File: config.mk
export PLATFORM = ihp-sg13g2
export DESIGN_NAME = fetch_unit
export DESIGN_NICKNAME = d
export VERILOG_FILES = /design/src/rtl/fetch_unit.sv
export SDC_FILE = /design/constraint.sdc
export NUM_CORES = 1
export LEC_CHECK = 0
export ABC_AREA = 1
export BUFFER_PORTS_ARGS = -buffer_cell sg13g2_buf_2
export CORE_UTILIZATION = 56
export CTS_BUF_LIST = sg13g2_buf_4
export CTS_CLUSTER_SIZE = 6
export DETAILED_ROUTE_END_ITERATION = 6
export PLACE_DENSITY = 0.86
export SKIP_LAST_GASP = 1
export SYNTH_ARGS = -nofsm -noshare
export SYNTH_HDL_FRONTEND = slang
export SYNTH_SLANG_ARGS = --single-unit
File: constraint.sdc
create_clock -name clk -period 1.9 [get_ports clk]
set_input_delay 0 -clock clk [delete_from_list [all_inputs] [get_ports clk]]
set_output_delay 0 -clock clk [all_outputs]
set_load 0.05 [all_outputs]
File: src/rtl/fetch_unit.sv
// rtl/fetch_unit.sv - instruction fetch controller with 2-entry prefetch buffer
module fetch_unit #(
  parameter logic [31:0] RESET_PC  = 32'h0000_0000,
  parameter logic [31:0] STOP_WORD = 32'h7FFF_FFFF
) (
  input  logic        clk,
  input  logic        rst_n,
  input  logic        start,
  output logic [31:0] rom_addr,
  output logic        rom_en,
  input  logic [31:0] rom_data,
  input  logic        redirect_valid,
  input  logic [31:0] redirect_pc,
  output logic        instr_valid,
  input  logic        instr_ready,
  output logic [31:0] instr,
  output logic [31:0] instr_pc,
  output logic        halted
);

  typedef enum logic [1:0] {S_IDLE, S_FETCH, S_HALT} state_t;

  state_t      state_q, state_d;
  logic [31:0] fetch_pc_q, fetch_pc_d;
  logic [1:0]  count_q, count_d;
  logic [31:0] pc0_q, pc0_d, w0_q, w0_d;
  logic [31:0] pc1_q, pc1_d, w1_q, w1_d;
  logic        pop, flush, fetch, is_stop, push;
  logic [1:0]  fill;

  assign instr_valid = (count_q != 2'd0);
  assign instr       = w0_q;
  assign instr_pc    = pc0_q;
  assign rom_addr    = fetch_pc_q;
  assign halted      = (state_q == S_HALT) && (count_q == 2'd0);

  assign pop     = instr_valid && instr_ready;
  assign flush   = redirect_valid && (state_q != S_IDLE);
  assign fetch   = (state_q == S_FETCH) && !redirect_valid && ((count_q != 2'd2) || pop);
  assign is_stop = fetch && (rom_data == STOP_WORD);
  assign push    = fetch && !is_stop;
  assign rom_en  = fetch;
  // Slot the new word lands in once this cycle's pop has been accounted for.
  assign fill    = count_q - {1'b0, pop};

  always_comb begin
    state_d    = state_q;
    fetch_pc_d = fetch_pc_q;
    count_d    = count_q;
    pc0_d      = pc0_q;
    w0_d       = w0_q;
    pc1_d      = pc1_q;
    w1_d       = w1_q;

    if (redirect_valid) begin
      fetch_pc_d = {redirect_pc[31:2], 2'b00};
    end else if (push) begin
      fetch_pc_d = fetch_pc_q + 32'd4;
    end

    case (state_q)
      S_IDLE:  if (start) state_d = S_FETCH;
      S_FETCH: if (flush) state_d = S_FETCH; else if (is_stop) state_d = S_HALT;
      S_HALT:  if (flush) state_d = S_FETCH;
      default: state_d = S_IDLE;
    endcase

    // Flush only clears the count so the head keeps showing its last value.
    if (flush) begin
      count_d = 2'd0;
    end else begin
      if (pop && (count_q == 2'd2)) begin
        pc0_d = pc1_q;
        w0_d  = w1_q;
      end
      if (push) begin
        if (fill == 2'd0) begin
          pc0_d = fetch_pc_q;
          w0_d  = rom_data;
        end else begin
          pc1_d = fetch_pc_q;
          w1_d  = rom_data;
        end
      end
      count_d = count_q + {1'b0, push} - {1'b0, pop};
    end
  end

  always_ff @(posedge clk or negedge rst_n) begin
    if (!rst_n) begin
      state_q    <= S_IDLE;
      fetch_pc_q <= RESET_PC;
      count_q    <= 2'd0;
      pc0_q      <= 32'd0;
      w0_q       <= 32'd0;
      pc1_q      <= 32'd0;
      w1_q       <= 32'd0;
    end else begin
      state_q    <= state_d;
      fetch_pc_q <= fetch_pc_d;
      count_q    <= count_d;
      pc0_q      <= pc0_d;
      w0_q       <= w0_d;
      pc1_q      <= pc1_d;
      w1_q       <= w1_d;
    end
  end

endmodule
After elaboration in Yosys (flattened, before gate mapping)
Cells that the tools add are included.
- $add $sub $neg: 4
- eq/ne operators: 8
- muxes and demuxes: 14
- bitwise operators: 2
- reduce and logical (&&, ||, !) cells: 19
- operator list (kind ; count):
    two-way mux 32 bit ; 8
    adder 32 x 3 -> 32 bit, second input constant ; 1
    == test 32 x 31 -> 1 bit, second input constant ; 1
    two-way mux 2 bit ; 5
    logical AND 1 bit ; 8
    logical NOT 2 bit ; 3
    inequality test 2 bit, second input constant ; 3
    case mux 2 bit (3 select lines) ; 1
    AND reduction 3 bit ; 2
    nonzero test 2 bit ; 3
    == test 2 bit, second input constant ; 2
    subtractor 2 x 1 -> 2 bit ; 2
    inequality test 3 bit, second input constant ; 1
    adder 2 x 1 -> 2 bit ; 1
    == test 2 x 1 -> 1 bit, second input constant ; 1
    logical NOT 1 bit ; 2
    NOT 1 bit ; 2
    logical OR 1 bit ; 1
- flip-flop bits (word level): 164
- input port bits: 69
- output and inout bits: 99

Logic depth before layout (Yosys ltp)
Gate-level depths: netlist (run 1).
- depth after elaboration: 10
- depth in mapped cells: 13
- depth with buffers taken out: 13

Worst setup path after synthesis (run 1)
No wires, ideal clock.
- path type: register to register
- from: register fetch_pc_q[4] (netlist: rom_addr[4])
- to: register fetch_pc_q[28] (netlist: rom_addr[28])
- library setup time: 119 ps
- arrival: 1816 ps
- required time: 1781 ps
- path slack: -35 ps
- stages on the path, launching flop included: 14
- path buffers: 0
- clock period less this slack: 1935 ps
- cell sequence: dfrbpq_1 -> inv_1 -> nor3_2 -> nand4_1 -> nor3_2 -> nand4_1 -> nor3_2 -> nand3_1 -> nor3_2 -> nand2_2 -> nand2_2 -> nand3_1 -> nand2_1 -> nand2_2
- cells in the longest elaborated chain, start to end: 3
- RTL lines (element ; line ; RTL):
    from (decl) ; 24 ; logic [31:0] fetch_pc_q, fetch_pc_d;
    from (signal assigned) ; 100 ; fetch_pc_q <= fetch_pc_d;
    adder 32 x 3 -> 32 bit ; 58 ; fetch_pc_d = fetch_pc_q + 32'd4;
    two-way mux 32 bit ; 57 ; end else if (push) begin
    two-way mux 32 bit ; 55 ; if (redirect_valid) begin
No other way between the ends. The select of a mux whose other input is x is not followed.
A chain may end at the register's enable or synchronous reset.

Worst setup path in the final report (run 1)
- from: register fetch_pc_q[3] (netlist: rom_addr[3])
- to: register fetch_pc_q[27] (netlist: rom_addr[27])
Same word-level chain as after synthesis.

==> impl_metrics.json, run 1 <==
{
  "outcome": "complete, but fails checks",
  "violations": "max-fanout violations",
  "nets": 1158,
  "post_synth_mux_area_share": 0.0486,
  "num_antenna_cells": 0,
  "grt_most_used_layer": "Metal2",
  "cts_buffers": 49,
  "grt_use_metal3": 0.171,
  "fin_worst_hold_slack_ps": 25.5,
  "timing.critical_path.slowest_stage_cell": "sg13g2_dfrbpq_2",
  "timing.max_slew.rel_slack": 0.860,
  "die-area_sq_um": 35300,
  "grt_util_metal4": 0.00252,
  "rows": 40,
  "cts.root.buffer_cell": "sg13g2_buf_4",
  "groute.layer.metal2.usage": 0.302,
  "reg2reg_slack_ps": 0.1,
  "clkTransAtPathRegs_ps": 40,
  "critPathMaxStageDelay_ps": 200,
  "final_cells": 1089,
  "timing_hold_violations_final": 0,
  "synth_cell_types": 25,
  "postRouteWirelength_mm": 31.3,
  "hold_path_end": "w1_q[31]",
  "syn-cell-area_sq_um": 13100,
  "worstSkewPairLatency_ps": 400,
  "final_layout_size_suffix_gt1_frac": 0.230,
  "post-dp-hpwl_mm": 22.0,
  "floorplan.die.height_microns": 188,
  "place.gp.congestion": 0.544,
  "critical_path_required_ps": 2150,
  "avgSynthCellArea_sq_um": 17.9,
  "yosys_most_used_dff": "sg13g2_dfrbpq_1",
  "placed_cells_incl_taps": 955,
  "num-fill-cells": 951,
  "syn_inst": 730,
  "path_class": "flop to flop",
  "grt_start_max_net_pins": 17,
  "core_region_area_sq_um": 23000,
  "number_of_max_fanout_violations_in_the_final_report": 1,
  "tritoncts_clock_tree": "built",
  "area.growth.synth_to_final_pct": 30.4,
  "vias_in_the_first_global_route": 6658,
  "crit_path_end_kind": "flop",
  "timing.clock.skew_ps": 22.7,
  "io_buffers": 163,
  "clock_sink_count": 160,
  "drt-pass1-iter-count": 4,
  "vdd.ir_drop.worst_mv": 12.2,
  "drt_drc_violations_left": 0,
  "tap-cell-count": 0,
  "post_dr_vias_cell": 6.28,
  "setup.worst_path.start_class": "flop",
  "area.sequential_sq_um": 7850,
  "num_io_pins": 168,
  "fin_setup_tns_ps": 0,
  "total_congestion_overflow": 0,
  "rr_startpoint": "rom_addr[3]",
  "min_period_ps": 1900,
  "hold_path_startpoint": "instr_ready",
  "die_x_microns": 188,
  "path_max_fanout": 4,
  "ys_seq_area_frac": 0.600,
  "max_freq_mhz": 526,
  "drv_cap": 0,
  "clock_path_buffers": 3,
  "worstHoldPathCells": 4,
  "num_vias": 6835,
  "setup_repair_after_global_routing_missed_its_margin": "true",
  "detail_route.iter0.violations": 462,
  "slew_violations": 0,
  "antenna_left": 0,
  "h-tree-depth": 5,
  "cp_cell_sequence": "nand2_2 -> nor3_2 -> nand4_1 -> nor3_2 -> nand4_1 -> buf_2 -> nor3_2 -> nand3_1 -> buf_1 -> nor2_1 -> nand2_1 -> nand2_1 -> nand3_1 -> a22oi_1",
  "synth_simple_gate_area_share": 0.136,
  "reg2reg_to": "rom_addr[27]",
  "pre_cts_slack_ps": -4.64,
  "overall_global_routing_usage": 0.115,
  "cell_count_of_the_worst_reg_to_reg_path": 14,
  "post-route-period-util": 1.00,
  "route.detailed.wl_per_inst_microns": 28.7,
  "synth-warning-count": 1,
  "synth_seq_cells": 160,
  "main_combinational_cell_family_by_area_after_synthesis": "compound AO/OA/AOI/OAI gates",
  "path_common_cell": "sg13g2_nor3_2",
  "synth-compound-area-share": 0.161,
  "setup_viol": 0,
  "setup_ws_ps": 0.136,
  "worst_hold_path_type": "input port to flop",
  "antenna_found_initial": 0,
  "grt_pass1_wl_mm": 46.8,
  "timing.critical_path.arrival_ps": 2150,
  "synth_xor_xnor_area_share": 0.00222,
  "multiInputGateArea_sq_um": 4580,
  "timing_worst_slew_pin_value_ps": 352,
  "initial_core_util": 0.568,
  "power_per_cell_area_nw_per_um2": 713,
  "static-leakage-power_nw": 506
}
==> metrics by stage <==
stage	cell area, sq um	power, mW	util
final	17000	12.2	0.741
after global routing	17000	12.7	0.741
after global placement	15100	10.1	0.656
after CTS	16900	12.1	0.734
after floorplan	13100	8.98	-
after detailed placement	15100	10.3	0.656
==> how the worst max path moves through the flow <==
stage,from,endpoint,cells past startpoint
2_1_floorplan,rom_addr[5],rom_addr[28],13
3_3_place_gp,rom_data[7],instr[29],12
3_5_place_dp,rom_addr[2],rom_addr[27],13
4_1_cts,rom_addr[2],rom_addr[27],13
5_1_grt,rom_addr[3],rom_addr[27],14
6_report,rom_addr[3],rom_addr[27],14
==> cells in the final DEF, fill, tap and decap left out, drive strengths merged <==
| cell | count |
|---|---|
| a21oi | 14 |
| a221oi | 10 |
| a22oi | 74 |
| and2 | 2 |
| buf | 339 |
| dfrbpq | 160 |
| dlygate4sd3 | 66 |
| inv | 54 |
| mux2 | 35 |
| nand2 | 132 |
| nand2b | 1 |
| nand3 | 18 |
| nand3b | 1 |
| nand4 | 13 |
| nor2 | 28 |
| nor2b | 2 |
| nor3 | 20 |
| nor4 | 2 |
| o21ai | 114 |
| tielo | 2 |
| xnor2 | 2 |
==> state kept, by name, summed over array words and instances (netlist names) <==
register and flops:
count_q 2, instr 32, instr_pc 32, pc1_q 30
rom_addr 30, state_q 2, w1_q 32
==> power breakdown <==
| group | internal [mW] | switching [mW] |
|---|---|---|
| Combinational | 1.29 | 2.38 |
| Clock | 0.944 | 0.822 |
| Sequential | 6.22 | 0.497 |
| Total | 8.45 | 3.70 |
==> repair_timing <==
item / CTS / global route
hold buffers: 66 / 0
resized for setup: 0 / 10
setup buffers: 1 / 16
endpoints found under the hold margin: 100 / 0
endpoints found under the setup margin: 3 / 66
pin swaps: 1 / 6
==> logic make-up after synthesis <==
logic type / after synthesis
other cells: 1
mux: 35
buf+inv: 101
compound gates: 212
xor+xnor: 2
simple gates: 219
flops: 160
==> critical path: cells and delay by family, from the launching register on <==
kind | cells | cell delay [ps]
buffers and inverters | 2 | 230
AND/OR/NAND/NOR | 11 | 1210
AO/OA/AOI/OAI | 1 | 110
flip-flops | 1 | 200
==> cell usage after synthesis (2+ instances only) <==
cell / instances / area share
sg13g2_and2_1: 2 / 0.0014
sg13g2_nor2b_1: 2 / 0.0014
sg13g2_mux2_1: 35 / 0.049
sg13g2_dfrbpq_1: 160 / 0.60
sg13g2_nand4_1: 13 / 0.011
sg13g2_nor2_1: 28 / 0.016
sg13g2_nand3_1: 18 / 0.012
sg13g2_a22oi_1: 74 / 0.061
sg13g2_a221oi_1: 10 / 0.011
sg13g2_inv_1: 50 / 0.021
sg13g2_nor3_1: 15 / 0.010
sg13g2_nor3_2: 5 / 0.0062
sg13g2_nand2_2: 4 / 0.0033
sg13g2_nor4_1: 2 / 0.0017
sg13g2_buf_1: 46 / 0.026
sg13g2_buf_4: 3 / 0.0033
sg13g2_xnor2_1: 2 / 0.0022
sg13g2_nand2_1: 128 / 0.071
sg13g2_a21oi_1: 14 / 0.0097
sg13g2_o21ai_1: 114 / 0.079
==> layer usage <==
metal,wire length [microns],share of wire
Metal5,18,0.00058
Metal3,13200,0.42
Metal2,16300,0.52
Metal4,1680,0.054
==> area by class of cell <==
| class | instances | share of cell area |
|---|---|---|
| repair buffers | 356 | 0.211 |
| inverters | 52 | 0.0172 |
| clock inverters | 2 | 0.000639 |
| flip-flops and latches | 160 | 0.460 |
| tie cells | 2 | 0.000852 |
| multi-input cells | 468 | 0.268 |
| clock buffers | 49 | 0.0417 |
No activity file was read; power rests on OpenSTA's default activity.
==> run 2: changes to the inputs <==
- CELL_PAD_IN_SITES_DETAIL_PLACEMENT: default -> 1
- CELL_PAD_IN_SITES_GLOBAL_PLACEMENT: default -> 1
- CORE_UTILIZATION: 56 -> 45
==> impl_metrics.json, run 2 (synthesis gave the netlist of run 1 again) <==
{
  "post-route-period-util": 1.01,
  "cts_buffers": 49,
  "vias_in_the_first_global_route": 7347,
  "clock_path_buffers": 3,
  "die_x_microns": 205,
  "violations": "max-fanout violations, negative setup slack",
  "final_layout_size_suffix_gt1_frac": 0.233,
  "num_vias": 6892,
  "placed_cell_area_sq_um": 15100,
  "timing.clock.skew_ps": 13.6,
  "drt_drc_violations_left": 0,
  "setup_ws_ps": -16.6,
  "final_cells": 1097,
  "setup.worst_path.start_class": "flop",
  "timing.critical_path.slowest_stage_cell": "sg13g2_dfrbpq_2",
  "max_freq_mhz": 522,
  "static-leakage-power_nw": 704,
  "outcome": "complete, but fails checks",
  "drv_cap": 0,
  "detail_route.iter0.violations": 406,
  "timing_worst_slew_pin_value_ps": 341,
  "critical_path_required_ps": 2180,
  "die-area_sq_um": 42200,
  "num_io_pins": 168,
  "worst_hold_path_type": "input port to flop",
  "vdd.ir_drop.worst_mv": 11.3,
  "timing_hold_violations_final": 0,
  "num_antenna_cells": 0,
  "nets": 1166,
  "floorplan.die.height_microns": 205,
  "slew_violations": 0,
  "h-tree-depth": 5,
  "clock_sink_count": 160,
  "io_buffers": 163,
  "mostFrequentLayoutCells": "sg13g2_buf_2, sg13g2_dfrbpq_1, sg13g2_nand2_1",
  "hold_path_startpoint": "redirect_pc[2]",
  "antenna_found_initial": 0,
  "critPathMaxStageDelay_ps": 210,
  "num-fill-cells": 1805,
  "cts.root.buffer_cell": "sg13g2_buf_4",
  "place.gp.congestion": 0.533,
  "tritoncts_clock_tree": "built",
  "tap-cell-count": 0,
  "antenna_left": 0,
  "placed_cells_incl_taps": 955,
  "setup_viol": 2,
  "drt-pass1-iter-count": 4,
  "core_region_area_sq_um": 28300,
  "number_of_max_fanout_violations_in_the_final_report": 1,
  "min_period_ps": 1920,
  "rows": 44,
  "path_class": "flop to flop",
  "setup_repair_after_global_routing_missed_its_margin": "true",
  "path_max_fanout": 5,
  "route.detailed.wl_per_inst_microns": 31.6,
  "timing.critical_path.arrival_ps": 2200,
  "post-dp-hpwl_mm": 24.3,
  "initial_core_util": 0.462,
  "post_dr_vias_cell": 6.28,
  "clkTransAtPathRegs_ps": 40,
  "worstSkewPairLatency_ps": 400,
  "grt_pass1_wl_mm": 53.2,
  "cp_cell_sequence": "nand2_2 -> nor3_2 -> nand4_1 -> nor3_2 -> nand4_1 -> nor3_2 -> buf_2 -> nand3_1 -> buf_2 -> nor3_2 -> nand2_2 -> nand2_2 -> nand3_1 -> nand2_1 -> nand2_2",
  "grt_start_max_net_pins": 17,
  "postRouteWirelength_mm": 34.7,
  "crit_path_end_kind": "flop",
  "crit_path_start": "rom_addr[3]",
  "finish.instance_area_sq_um": 17100,
  "power_per_cell_area_nw_per_um2": 715,
  "layout_commonest_cell": "sg13g2_buf_2",
  "total_congestion_overflow": 0,
  "area.growth.synth_to_final_pct": 31.1,
  "rr_startpoint": "rom_addr[3]",
  "timing.max_slew.rel_slack": 0.864,
  "overall_global_routing_usage": 0.110
}
==> run 2: cell types whose count changed in the layout (fill, tap and decap cells not counted), moves of 3 or more <==
cell	before	now
sg13g2_nand2_1	124	127
sg13g2_nand2_2	8	5
sg13g2_buf_4	49	53
sg13g2_buf_2	173	177
==> run 2: timing repair <==
item / CTS / global route
hold buffers: 67 / 0
setup endpoints to repair: 5 / 40
setup buffers: 9 / 17
pin swaps: 4 / 11
resized for setup: 0 / 9
hold endpoints to repair: 97 / 0
==> run 2: worst paths after layout <==
| path | end | slack, ps | cells past startpoint |
|---|---|---|---|
| max in group asynchronous | instr[18] | 930 | 5 |
| hold reg to reg | instr_pc[1] | 290 | 1 |
| setup / recovery | rom_addr[28] | -20 | 15 |
| hold / removal | rom_addr[2] | 190 | 4 |
| setup reg to reg | rom_addr[28] | -20 | 15 |
| min in group asynchronous | instr[31] | 230 | 2 |
==> run 2: area by class of cell <==
| type | instances | area (sq um) | area share |
|---|---|---|---|
| clock inverters | 2 | 10.9 | 0.000635 |
| repair buffers | 364 | 3680 | 0.215 |
| multi-input cells | 468 | 4570 | 0.267 |
| clock buffers | 49 | 711 | 0.0415 |
| inverters | 52 | 294 | 0.0172 |
| tie cells | 2 | 14.5 | 0.000847 |
| flip-flops and latches | 160 | 7850 | 0.458 |
==> run 2: per-stage QoR <==
| step | worst slack, ps | setup TNS (ps) | util | hold WS [ps] | total power, mW |
|---|---|---|---|---|---|
| 4_1_cts | 0.149 | 0 | 0.601 | 139 | 12.2 |
| 3_5_place_dp | -49.5 | -191 | 0.535 | 182 | 10.3 |
| 2_1_floorplan | 7.12 | 0 | - | 97.0 | 8.98 |
| 3_3_place_gp | 34.1 | 0 | 0.535 | 179 | 10.2 |
| 5_1_grt | -143 | -953 | 0.606 | 148 | 12.8 |
| 6_report | -16.6 | -22.4 | 0.606 | 186 | 12.2 |
==> run 2: critical path: cells and delay by family, from the launching register on <==
family                 cells  cell delay [ps]
and+or+nand+nor           13             1330
buffers and inverters      2              250
DFF                        1              210
==> run 2: report_power, final <==
group / internal (mW) / switching, mW
Combinational: 1.30 / 2.43
Clock: 0.944 / 0.834
Sequential: 6.22 / 0.519
==> run 2: per-layer routing <==
metal   wire length, microns  vias up  global-route usage
Metal5                    23        -                   0
Metal4                   899        4            0.000949
Metal3                 14500      132               0.164
Metal2                 19300     3331               0.287
Metal1                     -     3425                   -
==> run 3: changes to the inputs <==
- CORE_MARGIN: default -> 24
==> impl_metrics.json, run 3 (synthesis gave the netlist of run 1 again) <==
{
  "area.growth.synth_to_final_pct": 31.4,
  "post_dr_vias_cell": 6.34,
  "setup_ws_ps": -64.0,
  "sw_frac_of_total": 0.311,
  "antenna_left": 0,
  "power.internal_mw": 8.42,
  "nets": 1169,
  "setup.worst_path.start_class": "flop",
  "mostFrequentLayoutCells": "sg13g2_buf_2, sg13g2_dfrbpq_1, sg13g2_nand2_1",
  "cts.root.buffer_cell": "sg13g2_buf_4",
  "core_region_area_sq_um": 28300,
  "report.power.total_mw": 12.2,
  "rr_startpoint": "rom_addr[3]",
  "pwr-share-clk": 0.146,
  "static-leakage-power_nw": 712,
  "worstSkewPairLatency_ps": 400,
  "layout_commonest_cell": "sg13g2_buf_2",
  "vdd.ir_drop.worst_mv": 9.15,
  "timing.max_slew.rel_slack": 0.872,
  "slew_violations": 0,
  "outcome": "complete, but fails checks",
  "max_freq_mhz": 509,
  "worst_path_dominant_cell_family": "simple AND/OR/NAND/NOR gates",
  "route.detailed.wl_per_inst_microns": 33.0,
  "timing.critical_path.slowest_stage_cell": "sg13g2_dfrbpq_2",
  "setup_repair_after_global_routing_missed_its_margin": "true",
  "detail_route.iter0.violations": 438,
  "path_max_fanout": 5,
  "postRouteWirelength_mm": 36.2,
  "number_of_max_fanout_violations_in_the_final_report": 1,
  "cp_num_buf_inv": 3,
  "clkTransAtPathRegs_ps": 40,
  "grt_pass1_wl_mm": 53.2,
  "post-route-period-util": 1.03,
  "switching_power_mw": 3.81,
  "violations": "max-fanout violations, negative setup slack",
  "floorplan.die.height_microns": 218,
  "die_x_microns": 218,
  "num_io_pins": 168,
  "initial_core_util": 0.461,
  "cp_cell_sequence": "nand2_2 -> nor3_2 -> nand4_1 -> nor3_2 -> nand4_1 -> buf_2 -> nor3_2 -> buf_8 -> nand3_1 -> buf_1 -> nor2_2 -> nand2_2 -> nand2_2 -> nand3_1 -> a22oi_1",
  "critical_path_required_ps": 2170,
  "min_period_ps": 1960,
  "portion_of_total_power_attributed_to_combinational_logic": 0.304,
  "h-tree-depth": 5,
  "num_antenna_cells": 0,
  "drt-pass1-iter-count": 5,
  "rows": 44,
  "crit_path_start": "rom_addr[3]",
  "path_class": "flop to flop",
  "tritoncts_clock_tree": "built",
  "reg2reg_slack_ps": -60,
  "power_per_cell_area_nw_per_um2": 713,
  "io_buffers": 163,
  "timing.critical_path.arrival_ps": 2230,
  "grt_start_max_net_pins": 17,
  "drv_cap": 0,
  "fin_setup_tns_ps": -114,
  "hold_path_startpoint": "instr_ready",
  "place.gp.congestion": 0.560,
  "drt_drc_violations_left": 0,
  "num_vias": 6969,
  "timing_worst_slew_pin_value_ps": 322,
  "total_congestion_overflow": 0,
  "post-dp-hpwl_mm": 25.2,
  "tap-cell-count": 0,
  "pre_cts_slack_ps": -84.2,
  "timing.clock.skew_ps": 15.1,
  "clock_path_buffers": 3,
  "setup_viol": 4,
  "final_layout_size_suffix_gt1_frac": 0.236,
  "power_frac_seq": 0.551,
  "clock_sink_count": 160,
  "antenna_found_initial": 0,
  "worst_hold_path_type": "input port to flop",
  "vias_in_the_first_global_route": 7173,
  "crit_path_end_kind": "flop",
  "die-area_sq_um": 47700,
  "timing_hold_violations_final": 0,
  "cts_buffers": 49,
  "critPathMaxStageDelay_ps": 210,
  "overall_global_routing_usage": 0.0978
}
[run 3: changes by cell type in the layout (fill, tap and decap cells not counted)]
cell,change
sg13g2_nor2_1,-2
sg13g2_dfrbpq_2,-1
sg13g2_nand2_1,-6
sg13g2_nor2_2,+2
sg13g2_inv_1,-1
sg13g2_dlygate4sd3_1,+4
sg13g2_dfrbpq_1,+1
sg13g2_buf_1,+3
sg13g2_buf_8,-2
sg13g2_nand2_2,+6
sg13g2_buf_4,-2
[run 3: cell type report]
class                   count  area [sq um]
clock buffers              49           711
clock inverters             1          5.44
fillers                  1809         11200
inverters                  52           294
multi-input cells         468          4600
flip-flops and latches    160          7840
tie cells                   2          14.5
repair buffers            367          3690
[run 3: timing repair]
action / in CTS / in global routing
hold buffers: 72 / 0
pin swaps: 1 / 15
endpoints found under the hold margin: 101 / 0
resized for setup: 0 / 17
endpoints found under the setup margin: 7 / 57
setup buffers: 4 / 17
[run 3: path summary, 6_finish.rpt]
| check | endpoint | cells past startpoint |
|---|---|---|
| min reg2reg | instr_pc[0] | 1 |
| min in group asynchronous | instr_pc[12] | 3 |
| max | rom_addr[27] | 15 |
| max in group asynchronous | rom_addr[24] | 5 |
| max reg2reg | rom_addr[27] | 15 |
| min | instr[27] | 5 |
[run 3: power by group through the flow]
stage                     logic, mW  registers (mW)  clock network (mW)
after floorplan                1.51            7.47                   0
after global placement         3.42            6.72                   0
after detailed placement       3.51            6.76                   0
after CTS                      3.65            6.72                1.79
after global routing           4.02            6.82                1.96
final                          3.72            6.74                1.78
[run 3: per-stage QoR]
step	instances	utilization	instance area (sq um)	hold slack, ps
floorplan	731	-	13100	97.0
finish	1099	0.606	17200	22.4
global placement	959	0.531	15100	172
CTS	1085	0.600	17000	14.8
detailed placement	959	0.531	15100	178
global route	1099	0.606	17200	9.22
[run 3: worst register-to-register path: stages (launching register included)]
cell and delay [ps]:
sg13g2_dfrbpq_2 210, sg13g2_nand2_2 80, sg13g2_nor3_2 120, sg13g2_nand4_1 180, sg13g2_nor3_2 160, sg13g2_nand4_1 110, sg13g2_buf_2 110, sg13g2_nor3_2 90
sg13g2_buf_8 110, sg13g2_nand3_1 170, sg13g2_buf_1 130, sg13g2_nor2_2 70, sg13g2_nand2_2 70, sg13g2_nand2_2 40, sg13g2_nand3_1 110, sg13g2_a22oi_1 90
[run 3: layer usage]
layer   GRT usage  up-vias  wire length (microns)
Metal3      0.146      168                  15200
Metal4   0.000552        2                    945
Metal2      0.256     3369                  20100
Metal1          -     3430                      -
Metal5          0        -                     18
